$ cat config.mk
export PLATFORM = asap7
export DESIGN_NAME = spi_master
export DESIGN_NICKNAME = d
export VERILOG_FILES = /design/src/rtl/spi_master.sv
export SDC_FILE = /design/constraint.sdc
export NUM_CORES = 1
export LEC_CHECK = 0
export ABC_AREA = 1
export BUFFER_PORTS_ARGS = -buffer_cell BUFx2_ASAP7_75t_R
export CAP_MARGIN = 40
export CORE_ASPECT_RATIO = 2
export CORE_UTILIZATION = 55
export CORNER = BC
export DETAILED_ROUTE_END_ITERATION = 8
export PLACE_DENSITY = 0.76
export SYNTH_ARGS = -nofsm -noshare
export SYNTH_HDL_FRONTEND = slang
export SYNTH_SLANG_ARGS = --single-unit
$ cat constraint.sdc
# times in ps, capacitances in fF
create_clock -name clk_i -period 260 [get_ports clk_i]
set_input_delay 0 -clock clk_i [delete_from_list [all_inputs] [get_ports clk_i]]
set_output_delay 0 -clock clk_i [all_outputs]
set_load 0.5 [all_outputs]
$ cat src/rtl/spi_master.sv
// SPI mode-0 master: MSB-first byte transfers with full-duplex receive and
// multi-byte frames that hold chip select low until a byte flagged last.
module spi_master #(
  parameter int unsigned CLK_DIV = 4
) (
  input  logic       clk_i,
  input  logic       rst_n_i,
  input  logic       tx_vld_i,
  input  logic [7:0] tx_data_i,
  input  logic       tx_last_i,
  output logic       tx_rdy_o,
  output logic       rx_vld_o,
  output logic [7:0] rx_data_o,
  output logic       busy_o,
  output logic       spi_sclk_o,
  output logic       spi_mosi_o,
  output logic       spi_cs_n_o,
  input  logic       spi_miso_i
);

  localparam int unsigned DIV_W  = (CLK_DIV > 1) ? $clog2(CLK_DIV) : 1;
  localparam int unsigned HALF_W = 5;
  localparam logic [DIV_W-1:0]  DIV_MAX        = DIV_W'(CLK_DIV - 1);
  localparam logic [HALF_W-1:0] HALF_LAST_FALL = HALF_W'(15);
  localparam logic [HALF_W-1:0] HALF_DONE      = HALF_W'(16);

  typedef enum logic [2:0] {
    S_IDLE  = 3'd0,
    S_SETUP = 3'd1,
    S_XFER  = 3'd2,
    S_NEXT  = 3'd3,
    S_END   = 3'd4
  } state_e;

  state_e            state_q, state_d;
  logic [DIV_W-1:0]  div_q, div_d;
  logic [HALF_W-1:0] half_q, half_d;
  logic [6:0]        tx_sr_q, tx_sr_d;   // bits still to send after the one on MOSI
  logic [7:0]        rx_sr_q, rx_sr_d;
  logic              last_q, last_d;
  logic              sclk_q, sclk_d;
  logic              mosi_q, mosi_d;
  logic              cs_n_q, cs_n_d;
  logic              rx_vld_q, rx_vld_d;
  logic [7:0]        rx_data_q, rx_data_d;
  logic              tx_rdy_q, tx_rdy_d;
  logic              busy_q, busy_d;
  logic              miso_q;
  logic              accept;
  logic              tick;

  // State and datapath registers
  always_ff @(posedge clk_i or negedge rst_n_i) begin
    if (!rst_n_i) begin
      state_q   <= S_IDLE;
      div_q     <= '0;
      half_q    <= '0;
      tx_sr_q   <= '0;
      rx_sr_q   <= '0;
      last_q    <= 1'b0;
      sclk_q    <= 1'b0;
      mosi_q    <= 1'b0;
      cs_n_q    <= 1'b1;
      rx_vld_q  <= 1'b0;
      rx_data_q <= '0;
      tx_rdy_q  <= 1'b1;
      busy_q    <= 1'b0;
      miso_q    <= 1'b0;
    end else begin
      state_q   <= state_d;
      div_q     <= div_d;
      half_q    <= half_d;
      tx_sr_q   <= tx_sr_d;
      rx_sr_q   <= rx_sr_d;
      last_q    <= last_d;
      sclk_q    <= sclk_d;
      mosi_q    <= mosi_d;
      cs_n_q    <= cs_n_d;
      rx_vld_q  <= rx_vld_d;
      rx_data_q <= rx_data_d;
      tx_rdy_q  <= tx_rdy_d;
      busy_q    <= busy_d;
      miso_q    <= spi_miso_i;
    end
  end

  // Next-state, SCLK generation and shift logic
  always_comb begin
    state_d   = state_q;
    div_d     = div_q;
    half_d    = half_q;
    tx_sr_d   = tx_sr_q;
    rx_sr_d   = rx_sr_q;
    last_d    = last_q;
    sclk_d    = sclk_q;
    mosi_d    = mosi_q;
    cs_n_d    = cs_n_q;
    rx_vld_d  = 1'b0;
    rx_data_d = rx_data_q;
    accept    = tx_vld_i & tx_rdy_q;
    tick      = (div_q == DIV_MAX);

    case (state_q)
      S_IDLE, S_NEXT: begin
        if (accept) begin
          state_d = S_SETUP;
          div_d   = '0;
          tx_sr_d = tx_data_i[6:0];
          last_d  = tx_last_i;
          mosi_d  = tx_data_i[7];
          cs_n_d  = 1'b0;
        end
      end
      S_SETUP: begin
        if (tick) begin
          state_d = S_XFER;
          div_d   = '0;
          half_d  = '0;
        end else begin
          div_d = div_q + DIV_W'(1);
        end
      end
      S_XFER: begin
        // First cycle of each high phase: miso_q holds MISO taken at the rise
        if (sclk_q && (div_q == '0)) begin
          rx_sr_d = {rx_sr_q[6:0], miso_q};
        end
        if (half_q == HALF_DONE) begin
          rx_data_d = rx_sr_q;
          rx_vld_d  = 1'b1;
          half_d    = '0;
          div_d     = '0;
          if (last_q) begin
            state_d = S_END;
            cs_n_d  = 1'b1;
          end else begin
            state_d = S_NEXT;
          end
        end else if (tick) begin
          div_d  = '0;
          sclk_d = ~sclk_q;
          half_d = half_q + HALF_W'(1);
          if (sclk_q && (half_q != HALF_LAST_FALL)) begin
            mosi_d  = tx_sr_q[6];
            tx_sr_d = {tx_sr_q[5:0], 1'b0};
          end
        end else begin
          div_d = div_q + DIV_W'(1);
        end
      end
      S_END: begin
        if (tick) begin
          state_d = S_IDLE;
          div_d   = '0;
          mosi_d  = 1'b0;
        end else begin
          div_d = div_q + DIV_W'(1);
        end
      end
      default: begin
        state_d = S_IDLE;
        cs_n_d  = 1'b1;
        sclk_d  = 1'b0;
        mosi_d  = 1'b0;
      end
    endcase

    tx_rdy_d = (state_d == S_IDLE) || (state_d == S_NEXT);
    busy_d   = (state_d != S_IDLE);
  end

  assign tx_rdy_o   = tx_rdy_q;
  assign rx_vld_o   = rx_vld_q;
  assign rx_data_o  = rx_data_q;
  assign busy_o     = busy_q;
  assign spi_sclk_o = sclk_q;
  assign spi_mosi_o = mosi_q;
  assign spi_cs_n_o = cs_n_q;

endmodule

### Yosys cells after proc, flatten, opt, wreduce, memory -nomap -nowiden

Cells that the tools add are included.

* flip-flop bits (word level): 41
* latch bits: 0
* RAM bits: 0
* ROM bits: 0
* bits of input ports: 13
* memories kept: 0

* add/sub/neg operators: 2
* multiply operators: 0
* divide/modulo/power cells: 0
* magnitude comparators: 0
* equality and inequality tests: 17
* shift-type cells: 0
* mux-type cells: 34
* bitwise gates (word level): 5
* reduce and logical (&&, ||, !) cells: 22

Operators with widths (count)
* 2-to-1 mux 7 bit: 4
* != test 2 bit (second input constant): 8
* 2-to-1 mux 3 bit: 5
* 2-to-1 mux 5 bit: 3
* one-hot mux 7 bit (2 select lines): 1
* 2-to-1 mux 1 bit: 12
* one-hot mux 3 bit (4 select lines): 1
* one-hot mux 5 bit (2 select lines): 1
* equality test 3 x 2 -> 1 bit (second input constant): 3
* AND reduction 2 bit: 4
* zero test 3 bit: 2
* 2-to-1 mux 2 bit: 3
* one-hot mux 2 bit (3 select lines): 1
* AND reduction 3 bit: 2
* AND reduction 6 bit: 1
* nonzero test 3 bit: 2
* adder 5 x 1 -> 5 bit (second input constant): 1
* equality test 5 bit (second input constant): 1
* != test 5 x 4 -> 1 bit (second input constant): 1
* AND reduction 5 bit: 1
* inverter 1 bit: 4
* one-hot mux 1 bit (4 select lines): 1
* AND reduction 4 bit: 1
* nonzero test 2 bit: 2
* other kinds (13): 15

### Logic depth before layout (Yosys ltp)

Gate-level depths: netlist (run 1).

* depth in word-level cells: 6
* mapped depth: 10
* mapped depth without buffers: 9

### Worst setup path before layout (run 1)

No wires, ideal clock.

* kind: reg2reg
* start point: reg half_q[1]
* end point: reg mosi_q (netlist: spi_mosi_o)
* setup time: 14.9 ps
* arrival time: 172.5 ps
* required time: 245.1 ps
* path slack: 72.6 ps
* cell stages (with the launch flop): 8
* buffers on the path: 0
* period minus slack after synthesis: 187.4 ps
* cell sequence: DFFASRHQNx1 > NAND2x1 > NOR3x2 > NAND2x2 > NAND2x1 > NOR2x2 > NAND3x1 > NAND2x2

* cells in the longest elaborated chain, start to end: 4
* elaborated cells on any way between the ends: 6
* those cells by class: eq/ne: 4; reduce/logical: 2

RTL lines
* from (decl): RTL line 37 `logic [HALF_W-1:0] half_q, half_d;`
* from (signal assigned): RTL line 72 `half_q <= half_d;`
* != test 5 x 4 -> 1 bit: RTL line 143 `if (sclk_q && (half_q != HALF_LAST_FALL)) begin`
* logical AND 1 bit: RTL line 143
* != test 2 bit (no source line)
* AND reduction 6 bit (no source line) *
* to (signal assigned): RTL line 77 `mosi_q <= mosi_d;`
* to (decl): RTL line 42 `logic mosi_q, mosi_d;`

Mark *: on every way between the ends. The rest lies on a longest branch, timed or not.
A chain may end at the register's enable or synchronous reset.

### Final worst setup path (run 1)

* start point: reg half_q[1]
* end point: reg tx_rdy_q (netlist: tx_rdy_o)

* cells in the longest elaborated chain, start to end: 5
* elaborated cells on any way between the ends: 6
* those cells by class: eq/ne: 2; mux: 2; reduce/logical: 2

RTL lines
* equality test 5 bit *: RTL line 128 `if (half_q == HALF_DONE) begin`
* 2-to-1 mux 3 bit *: RTL line 128
* one-hot mux 3 bit (4 select lines) *: RTL line 103 `case (state_q)`
* equality test 3 x 2 -> 1 bit or zero test 3 bit (tied branches): RTL line 168 `tx_rdy_d = (state_d == S_IDLE) || (state_d == S_NEXT);`
* logical OR 1 bit *: RTL line 168
* net tx_rdy_d: RTL line 46 `logic tx_rdy_q, tx_rdy_d;`
* to (signal assigned): RTL line 81 `tx_rdy_q <= tx_rdy_d;`
* to (decl): RTL line 46

The timed path passes the listed nets; every way through them passes the cells marked *.

==> results of run 1 <==
[critical path: stages, from the launching register on]
cell and delay (ps):
DFFASRHQNx1_ASAP7_75t_R 58, NAND2x1_ASAP7_75t_R 27, NOR3x2_ASAP7_75t_R 20, NAND2x2_ASAP7_75t_R 17
BUFx3_ASAP7_75t_R 31, OA21x2_ASAP7_75t_R 26, NAND2x1_ASAP7_75t_R 9, OAI21x1_ASAP7_75t_R 9
[placed cells by master (no fill, tap or decap), drive strengths merged, types with 2 or more instances in the layout]
cell	n
BUF	61
INV	49
NAND2	43
DFFASRHQN	41
TIEHI	41
NOR2	32
AO21	25
OAI21	16
NAND3	15
OA21	5
AND3	5
AOI21	4
AND2	4
OR2	2
NOR3	2
[through the flow]
stage | cells | hold WS, ps | area (um^2) | power (uW)
after global placement | 404 | 1.07 | 42.4 | 1100
after floorplan | 298 | -25.8 | 39.0 | 1040
after global routing | 434 | 0.273 | 44.8 | 1300
after CTS | 434 | 0.186 | 44.8 | 1260
final | 434 | 0.944 | 44.8 | 1250
after detailed placement | 404 | 1.11 | 42.4 | 1110
[logic make-up after synthesis]
group	after synthesis
and+or+nand+nor	104
AOI/OAI and AO/OA	53
xor gates and xnor gates	1
buffers and inverters	58
other	1
DFF	41
[how the worst max path moves through the flow]
stage	from	end	slack, ps	cells after the start
floorplan	half_q[1]$_DFFE_PN0P_	spi_mosi_o$_DFFE_PN0P_	73	7
global placement	half_q[1]$_DFFE_PN0P_	tx_rdy_o$_DFF_PN1_	49	7
detailed placement	half_q[1]$_DFFE_PN0P_	tx_rdy_o$_DFF_PN1_	45	7
CTS	half_q[1]$_DFFE_PN0P_	tx_rdy_o$_DFF_PN1_	44	7
global route	half_q[1]$_DFFE_PN0P_	tx_rdy_o$_DFF_PN1_	32	7
finish	half_q[1]$_DFFE_PN0P_	tx_rdy_o$_DFF_PN1_	42	7
[layer usage]
metal	wire, um	up-vias	share of wire
M1	-	930	-
M2	188	1285	0.31
M3	359	66	0.60
M4	30	18	0.050
M5	23	0	0.038
M6	0	0	0
M7	0	-	0
[final cells by class]
class / instances / share of cell area
clock buffer: 6 / 0.0130
clock inverter: 2 / 0.00391
inverter: 47 / 0.0528
multi-input combinational: 158 / 0.397
sequential: 41 / 0.347
tap: 84 / 0.0547
tie: 41 / 0.0401
timing repair buffer: 55 / 0.0918
[sequential cells by signal, indices dropped and copies added, names as in the netlist]
name / flops
rx_sr_q: 8
spi_mosi_o: 1
rx_data_o: 8
miso_q: 1
spi_sclk_o: 1
div_q: 2
last_q: 1
rx_vld_o: 1
tx_rdy_o: 1
spi_cs_n_o: 1
tx_sr_q: 7
state_q: 3
busy_o: 1
half_q: 5
[what timing repair did]
action	4_1_cts	5_1_grt
hold buffers	22	0
hold endpoints to repair	34	0
setup endpoints to repair	0	0
[power by group]
part | switching, uW | total, uW | internal (uW) | leakage, uW
registers | 67.6 | 361 | 294 | 0.00443
logic | 473 | 747 | 274 | 0.0166
clock network | 81.5 | 137 | 55.9 | 0.000554
==> results.md, run 1 <==
Route:
- After detailed routing, the average wire length per cell comes to 1.39 um.
- The pre-antenna-repair detailed-routing pass consisted of 3 iterations.
- After detailed routing, the number of vias per cell comes to 5.30.
- The number of violations reported at the end of detailed-routing iteration 0 is 39.
- For this block, the routed nets add up to 602 um of wire.
- The final route contains 2299 vias.
- The detail route stage leaves a number of antenna-violating nets equal to 0.
- The DRC violation count after routing is 0.

Logic synthesis:
- The average instance area after synthesis is 0.144 um^2.
- The area share of the leading cell type in the synthesized netlist is 0.418.
- The dominant combinational cell family by area after synthesis is simple AND/OR/NAND/NOR gates.
- Of the total synthesized cell area, the portion taken by full adders, half adders and majority gates is 0.
- For this run, the leading register cell type out of synthesis is DFFASRHQNx1_ASAP7_75t_R.
- The post-synthesis instance total is 258.
- The basic-gate share of the synthesized area counting and, or, nand and nor cells is 0.326.
- The xor-xnor portion of the synthesized cell area is 0.00431.
- The synthesis-stage register bit count is 41.
- The post-synthesis compound-gate area fraction is 0.147.
- The cell type with the highest aggregate area in the netlist is DFFASRHQNx1_ASAP7_75t_R.
- By count the netlist is led by DFFASRHQNx1_ASAP7_75t_R (41), INVx1_ASAP7_75t_R (36), NOR2x1_ASAP7_75t_R (29).
- By area the synthesized netlist is led by DFFASRHQNx1_ASAP7_75t_R (42%), NOR2x1_ASAP7_75t_R (6.8%), NAND2x1_ASAP7_75t_R (6.6%).
- Synthesis instantiated 35 different standard cells from the library.
- Summing every instance area after synthesis gives 37.2 um^2.
- The number of synthesis warnings is 1.
- The proportion of synthesized chip area in sequential cells is 0.418.
- The most common cell in the synthesized netlist is DFFASRHQNx1_ASAP7_75t_R.
- The proportion of register bits with asynchronous set or reset after synthesis is 1.00.

Die:
- 27 I/O pins were placed.
- The total area inside the core boundary comes to 65.5 um^2.
- The die area is 107 um^2.
- The number of core rows is 42.
- The floorplan die height is 13.6 um.
- The die span in x is 7.82 um.
- The starting density of the core is 0.568.

Placement:
- Once detailed placement completed, the half-perimeter wirelength came to 473 um.
- The final weighted congestion in routability-driven placement is 0.501.
- In this run the tool buffered the top-level ports with 26 buffer cells.
- The pre-CTS worst setup slack is 45.3 ps.

Hold path:
- The min-delay analysis places its worst path in the category input port to flip-flop.
- The path with the worst hold slack has its endpoint at tx_sr_q[3]$_DFFE_PN0P_.
- Counting instances, the worst hold path has a depth of 5.
- The launch instance of the worst min-delay path is tx_data_i[3].

Clock tree:
- The CTS root buffer is BUFx4_ASAP7_75t_R.
- The number of gates resized after CTS was 0.
- In this run, CTS created clock tree buffers numbering 5.
- The later pin in the worst-skew pair is clocked with a latency of 43 ps.
- The CTS tree is done.
- Clock tree synthesis found a total of 41 sinks.
- The maximum clock path buffer count is 2.
- The clock-pin transition on the worst setup and hold timing paths is 19 ps.
- The post-CTS setup-driven buffer insertion count is 0.
- The count of H-tree levels built during CTS is 2.

STA:
- The share of the clock period used by the worst path is 0.837.
- The post-route clock skew is 2.75 ps.
- Once routing completed, OpenROAD measured the worst setup slack at 42.5 ps.
- The worst-margin pin slew is 99.6 ps.
- Measured against its own limit, the worst slew margin works out to 0.689.
- The hold violation total from the final report is 0.
- The minimum clock period is 218 ps.
- The count of pins over their slew limit came to 0.
- Setup repair after global routing left no endpoint under its margin.
- The setup violation total in the final timing report is 0.
- The final total negative setup slack is 0 ps.
- The timing-limited maximum frequency is 4.60 GHz.

Critical path:
- The startpoint identified for the worst register-to-register timing path is half_q[1]$_DFFE_PN0P_.
- The worst endpoint required time is 291 ps.
- The worst setup path is launched from a flip-flop.
- The endpoint of the worst-slack reg-to-reg timing path is tx_rdy_o$_DFF_PN1_.
- By startpoint and endpoint, the worst setup path is classified as flip-flop to flip-flop.
- The internal reg-to-reg setup slack is 42 ps.
- Data arrives at the worst endpoint at 249 ps.
- In this run the worst path has a maximum fanout of 19.
- The logic depth of the worst register-to-register path is 7.
- The worst setup path is captured at a flip-flop.

Global routing:
- The number of global-route vias before repair came to 2297.
- Entering global routing, the biggest net connects 25 pins.
- The wire length of the first global-routing pass is 1.05 mm.
- In the global route stage, overall resource usage came out at 0.0800.
- In this run the most used layer during global routing was M3.
- After global routing the overflow that remains totals 0.
- In the global route stage, M2 resource usage came out at 0.138.
- For this run, global-route usage on M3 was measured as 0.190.
- In the global route stage, M4 resource usage came out at 0.0232.

Status:
- The run finished with clean final reports.

Final layout:
- The number of diodes added for antenna fixing is 0.
- In the final layout, the share of cells above drive strength 1 is 0.317.
- The area of the multi-input gates is 17.8 um^2.
- In the final design database the tool counted 362 nets.
- Registers take 15.5 um^2.
- The count of fill cells added during filler insertion is 354.
- The layout overhead on the synthesized area is 20.3%.
- The end-of-flow core utilization is 0.683.

Pwr:
- The analysis attributes to cell leakage a power of 0.0216 uW.
- The worst-case IR drop observed on VDD is 18.2 mV.
- The power density normalized to cell area is 27800 nW/um^2.

Job:
- Across the run, the number of max-cap violations was 0.
(Power assumes the default switching activity.)
==> run 2: changes to the inputs <==
Clock period 260 ps to 220 ps, I/O delays scaled along.
==> run 2 against run 1 <==
Against the previous run:
- highest routed layer unchanged
- critical endpoint is now tx_sr_q[4]$_DFFE_PN0P_
- hold slack gained 0.50 ps
- count of clock-buffer cells in the layout did not move
- cell area up 0.62%
==> results.md, run 2 (same netlist as run 1, synthesis figures left out) <==
Status:
- The flow ran to the end, and the final reports show no timing, DRC or antenna violations.

Final layout:
- The sequential standard cell area is 15.5 um^2 (unchanged).
- The number of diodes added for antenna fixing is 0 (unchanged).
- The fraction of final layout cells sized beyond drive strength 1 is 0.319 (+0.00195).
- The most frequent standard cell in the layout excluding fill and tap cells is BUFx2_ASAP7_75t_R.
- The net count reported at finish was 364 (+0.55%).
- The number of standard cells in the final layout excluding fillers is 435 (+0.23%).
- The area of the multi-input gates is 17.8 um^2 (unchanged).
- The count of fill cells added during filler insertion is 364 (+2.8%).
- The area of all placed cells without fillers came to 45.1 um^2 (+0.62%).
- In the layout the commonest cells are BUFx2_ASAP7_75t_R (46), DFFASRHQNx1_ASAP7_75t_R (41), TIEHIx1_ASAP7_75t_R (41).
- From synthesis to final layout, the design area changed by 21.1%.

Route:
- The DRC violation count after routing is 0 (unchanged).
- The number of vias in the routed layout was 2363 (+2.8%).
- The first-pass detailed-route iteration total is 3 (unchanged).
- The number of nets still failing antenna checks after routing is 0 (unchanged).
- The final routed wirelength across all metal layers came to 629 um (+4.5%).
- The number of violations reported at the end of detailed-routing iteration 0 is 32 (-18%).
- The routed wirelength normalized by instance count was 1.45 um (+4.2%).
- The post-detailed-route via-to-cell ratio came to 5.43 (+2.5%).

Critical path:
- The critical path class is flip-flop to flip-flop.
- STA classifies the critical path endpoint as a flip-flop.
- The peak fanout along the critical path is 19 (unchanged).
- The critical path launch point type is a flip-flop.
- The worst endpoint required time is 249 ps (-43 ps).
- The arrival time at the worst endpoint is 232 ps (-17 ps).

Clock tree:
- The worst-skew pair later-pin latency is 42 ps (about the same).
- The clock-pin transition on the worst setup and hold timing paths was 18 ps (about the same).
- The CTS sink count was 41 (unchanged).
- The count of H-tree levels built during CTS is 2 (unchanged).
- The total of cells resized after clock tree synthesis is 0 (unchanged).
- The number of buffers created by CTS was 5 (unchanged).
- The post-CTS setup-driven buffer insertion count was 0 (unchanged).
- The CTS tree is done.
- The CTS root buffer is BUFx4_ASAP7_75t_R.
- The maximum clock path buffer count was 2 (unchanged).

STA:
- The post-route clock skew was 2.42 ps (-0.332 ps).
- The timing-limited maximum frequency is 4.92 GHz (+7.0%).
- The worst slew slack as a fraction of its limit is 0.730 (+0.0416).
- The minimum clock period came to 203 ps (-14.2 ps).
- The hold violation total from the final report is 0 (unchanged).
- The worst-margin pin slew is 86.3 ps (-13.3 ps).
- The final total negative setup slack was 0 ps (unchanged).
- Setup repair after global routing left no endpoint under its margin.
- The post-route worst setup slack is 16.7 ps (-25.8 ps).
- The share of the clock period used by the worst path is 0.924 (+0.0874).
- The setup violation total in the final timing report was 0 (unchanged).
- The count of pins over their slew limit came to 0 (unchanged).

Pwr:
- The leakage power is 0.0222 uW (+2.8%).
- The switching power is 734 uW (+18%).
- The internal power contribution was 755 uW (+21%).
- The total power was 1490 uW (+20%).
- The share of total power in the clock network came to 0.115 (+0.005).
- The worst ir drop on vdd was 19.1 mV (+4.8%).
- The power density normalized to cell area is 33000 nW/um^2 (+19%).
- The switching share of power is 0.493 (-0.00650).
- The combinational group share of total power was 0.605 (+0.005).
- The sequential fraction of design power is 0.280 (-0.010).

Global routing:
- The maximum number of pins on one net before global-route repair was 26 (+4.0%).
- The number of global-route vias before repair was 2395 (+4.3%).
- The total global routing track utilization is 0.0809 (+0.000964).
- The overall overflow remaining after global route came to 0 (unchanged).
- The wire length of the first global-routing pass is 1.06 mm (+1.4%).

Die:
- The floorplan die height is 13.6 um (unchanged).
- The die area is 107 um^2 (unchanged).
- The number of core rows came to 42 (unchanged).
- The starting density of the core is 0.568 (unchanged).
- The top-level I/O count came to 27 (unchanged).
- The placeable core region is 65.5 um^2 (unchanged).
- The die span in x came to 7.82 um (unchanged).

Placement:
- The quantity of I/O buffers inserted on ports came to 26 (unchanged).
- The post-place instance area is 42.8 um^2 (+0.96%).
- The pre-CTS worst setup slack is 20.9 ps (-24.4 ps).
- The total placed cells including tap cells is 408 (+0.99%).
- The final weighted congestion in routability-driven placement is 0.515 (+2.8%).
- The half-perimeter wire length after detailed placement is 483 um (+2.3%).

Hold path:
- The class of the most critical hold timing path is input port to flip-flop.

Job:
- The reported max-cap violation count is 0 (unchanged).
run 2: per-stage QoR:
step	hold WS, ps	util
3_3_place_gp	1.09	0.654
2_1_floorplan	-25.8	-
5_1_grt	1.19	0.688
3_5_place_dp	1.20	0.654
4_1_cts	1.16	0.688
6_report	1.44	0.688
run 2: final timing paths:
check | startpoint | cells after the start | end | slack, ps
max reg2reg | state_q[0]$_DFF_PN0_ | 7 | tx_sr_q[4]$_DFFE_PN0P_ | 17
min in group asynchronous | rst_n_i | 5 | rx_sr_q[6]$_DFFE_PN0P_ | 5
min reg2reg | spi_cs_n_o$_DFFE_PN1P_ | 1 | spi_cs_n_o$_DFFE_PN1P_ | 38
min | tx_data_i[2] | 5 | tx_sr_q[2]$_DFFE_PN0P_ | 1
max | state_q[0]$_DFF_PN0_ | 7 | tx_sr_q[4]$_DFFE_PN0P_ | 17
max in group asynchronous | rst_n_i | 5 | tx_rdy_o$_DFF_PN1_ | 158
run 2: layout make-up:
cell class	instances	share of cell area
Sequential cell	41	0.345
Timing Repair Buffer	57	0.0971
Inverter	47	0.0524
Multi-Input combinational cell	158	0.394
Tap cell	84	0.0544
Clock inverter	1	0.00194
Clock buffer	6	0.0152
Tie cell	41	0.0398
run 2: what timing repair did:
item | in CTS | in global routing
setup endpoints to repair | 0 | 0
endpoints found under the hold margin | 35 | 0
hold buffers | 20 | 0
run 2: power groups by stage:
stage               Clock (uW)  Combinational (uW)  Sequential, uW
detailed placement           0                 890             424
finish                     171                 901             417
floorplan                    0                 812             419
global route               181                 942             422
CTS                        173                 904             418
global placement             0                 882             423
run 2: critical path, stage by stage, from the launching register on:
cell,delay (ps)
DFFASRHQNx1_ASAP7_75t_R,41
BUFx3_ASAP7_75t_R,24
NAND3x2_ASAP7_75t_R,22
BUFx3_ASAP7_75t_R,31
AOI21x1_ASAP7_75t_R,16
NOR2x2_ASAP7_75t_R,25
NAND3x1_ASAP7_75t_R,15
NAND2x2_ASAP7_75t_R,9
run 2: layer usage:
layer  up-vias  global-route usage  wire, um
M6           0                   0         0
M4          20              0.0196        30
M2        1322               0.144       195
M5           0              0.0288        20
M3          88               0.196       383
M7           -                   0         0
M1         933                   -         -
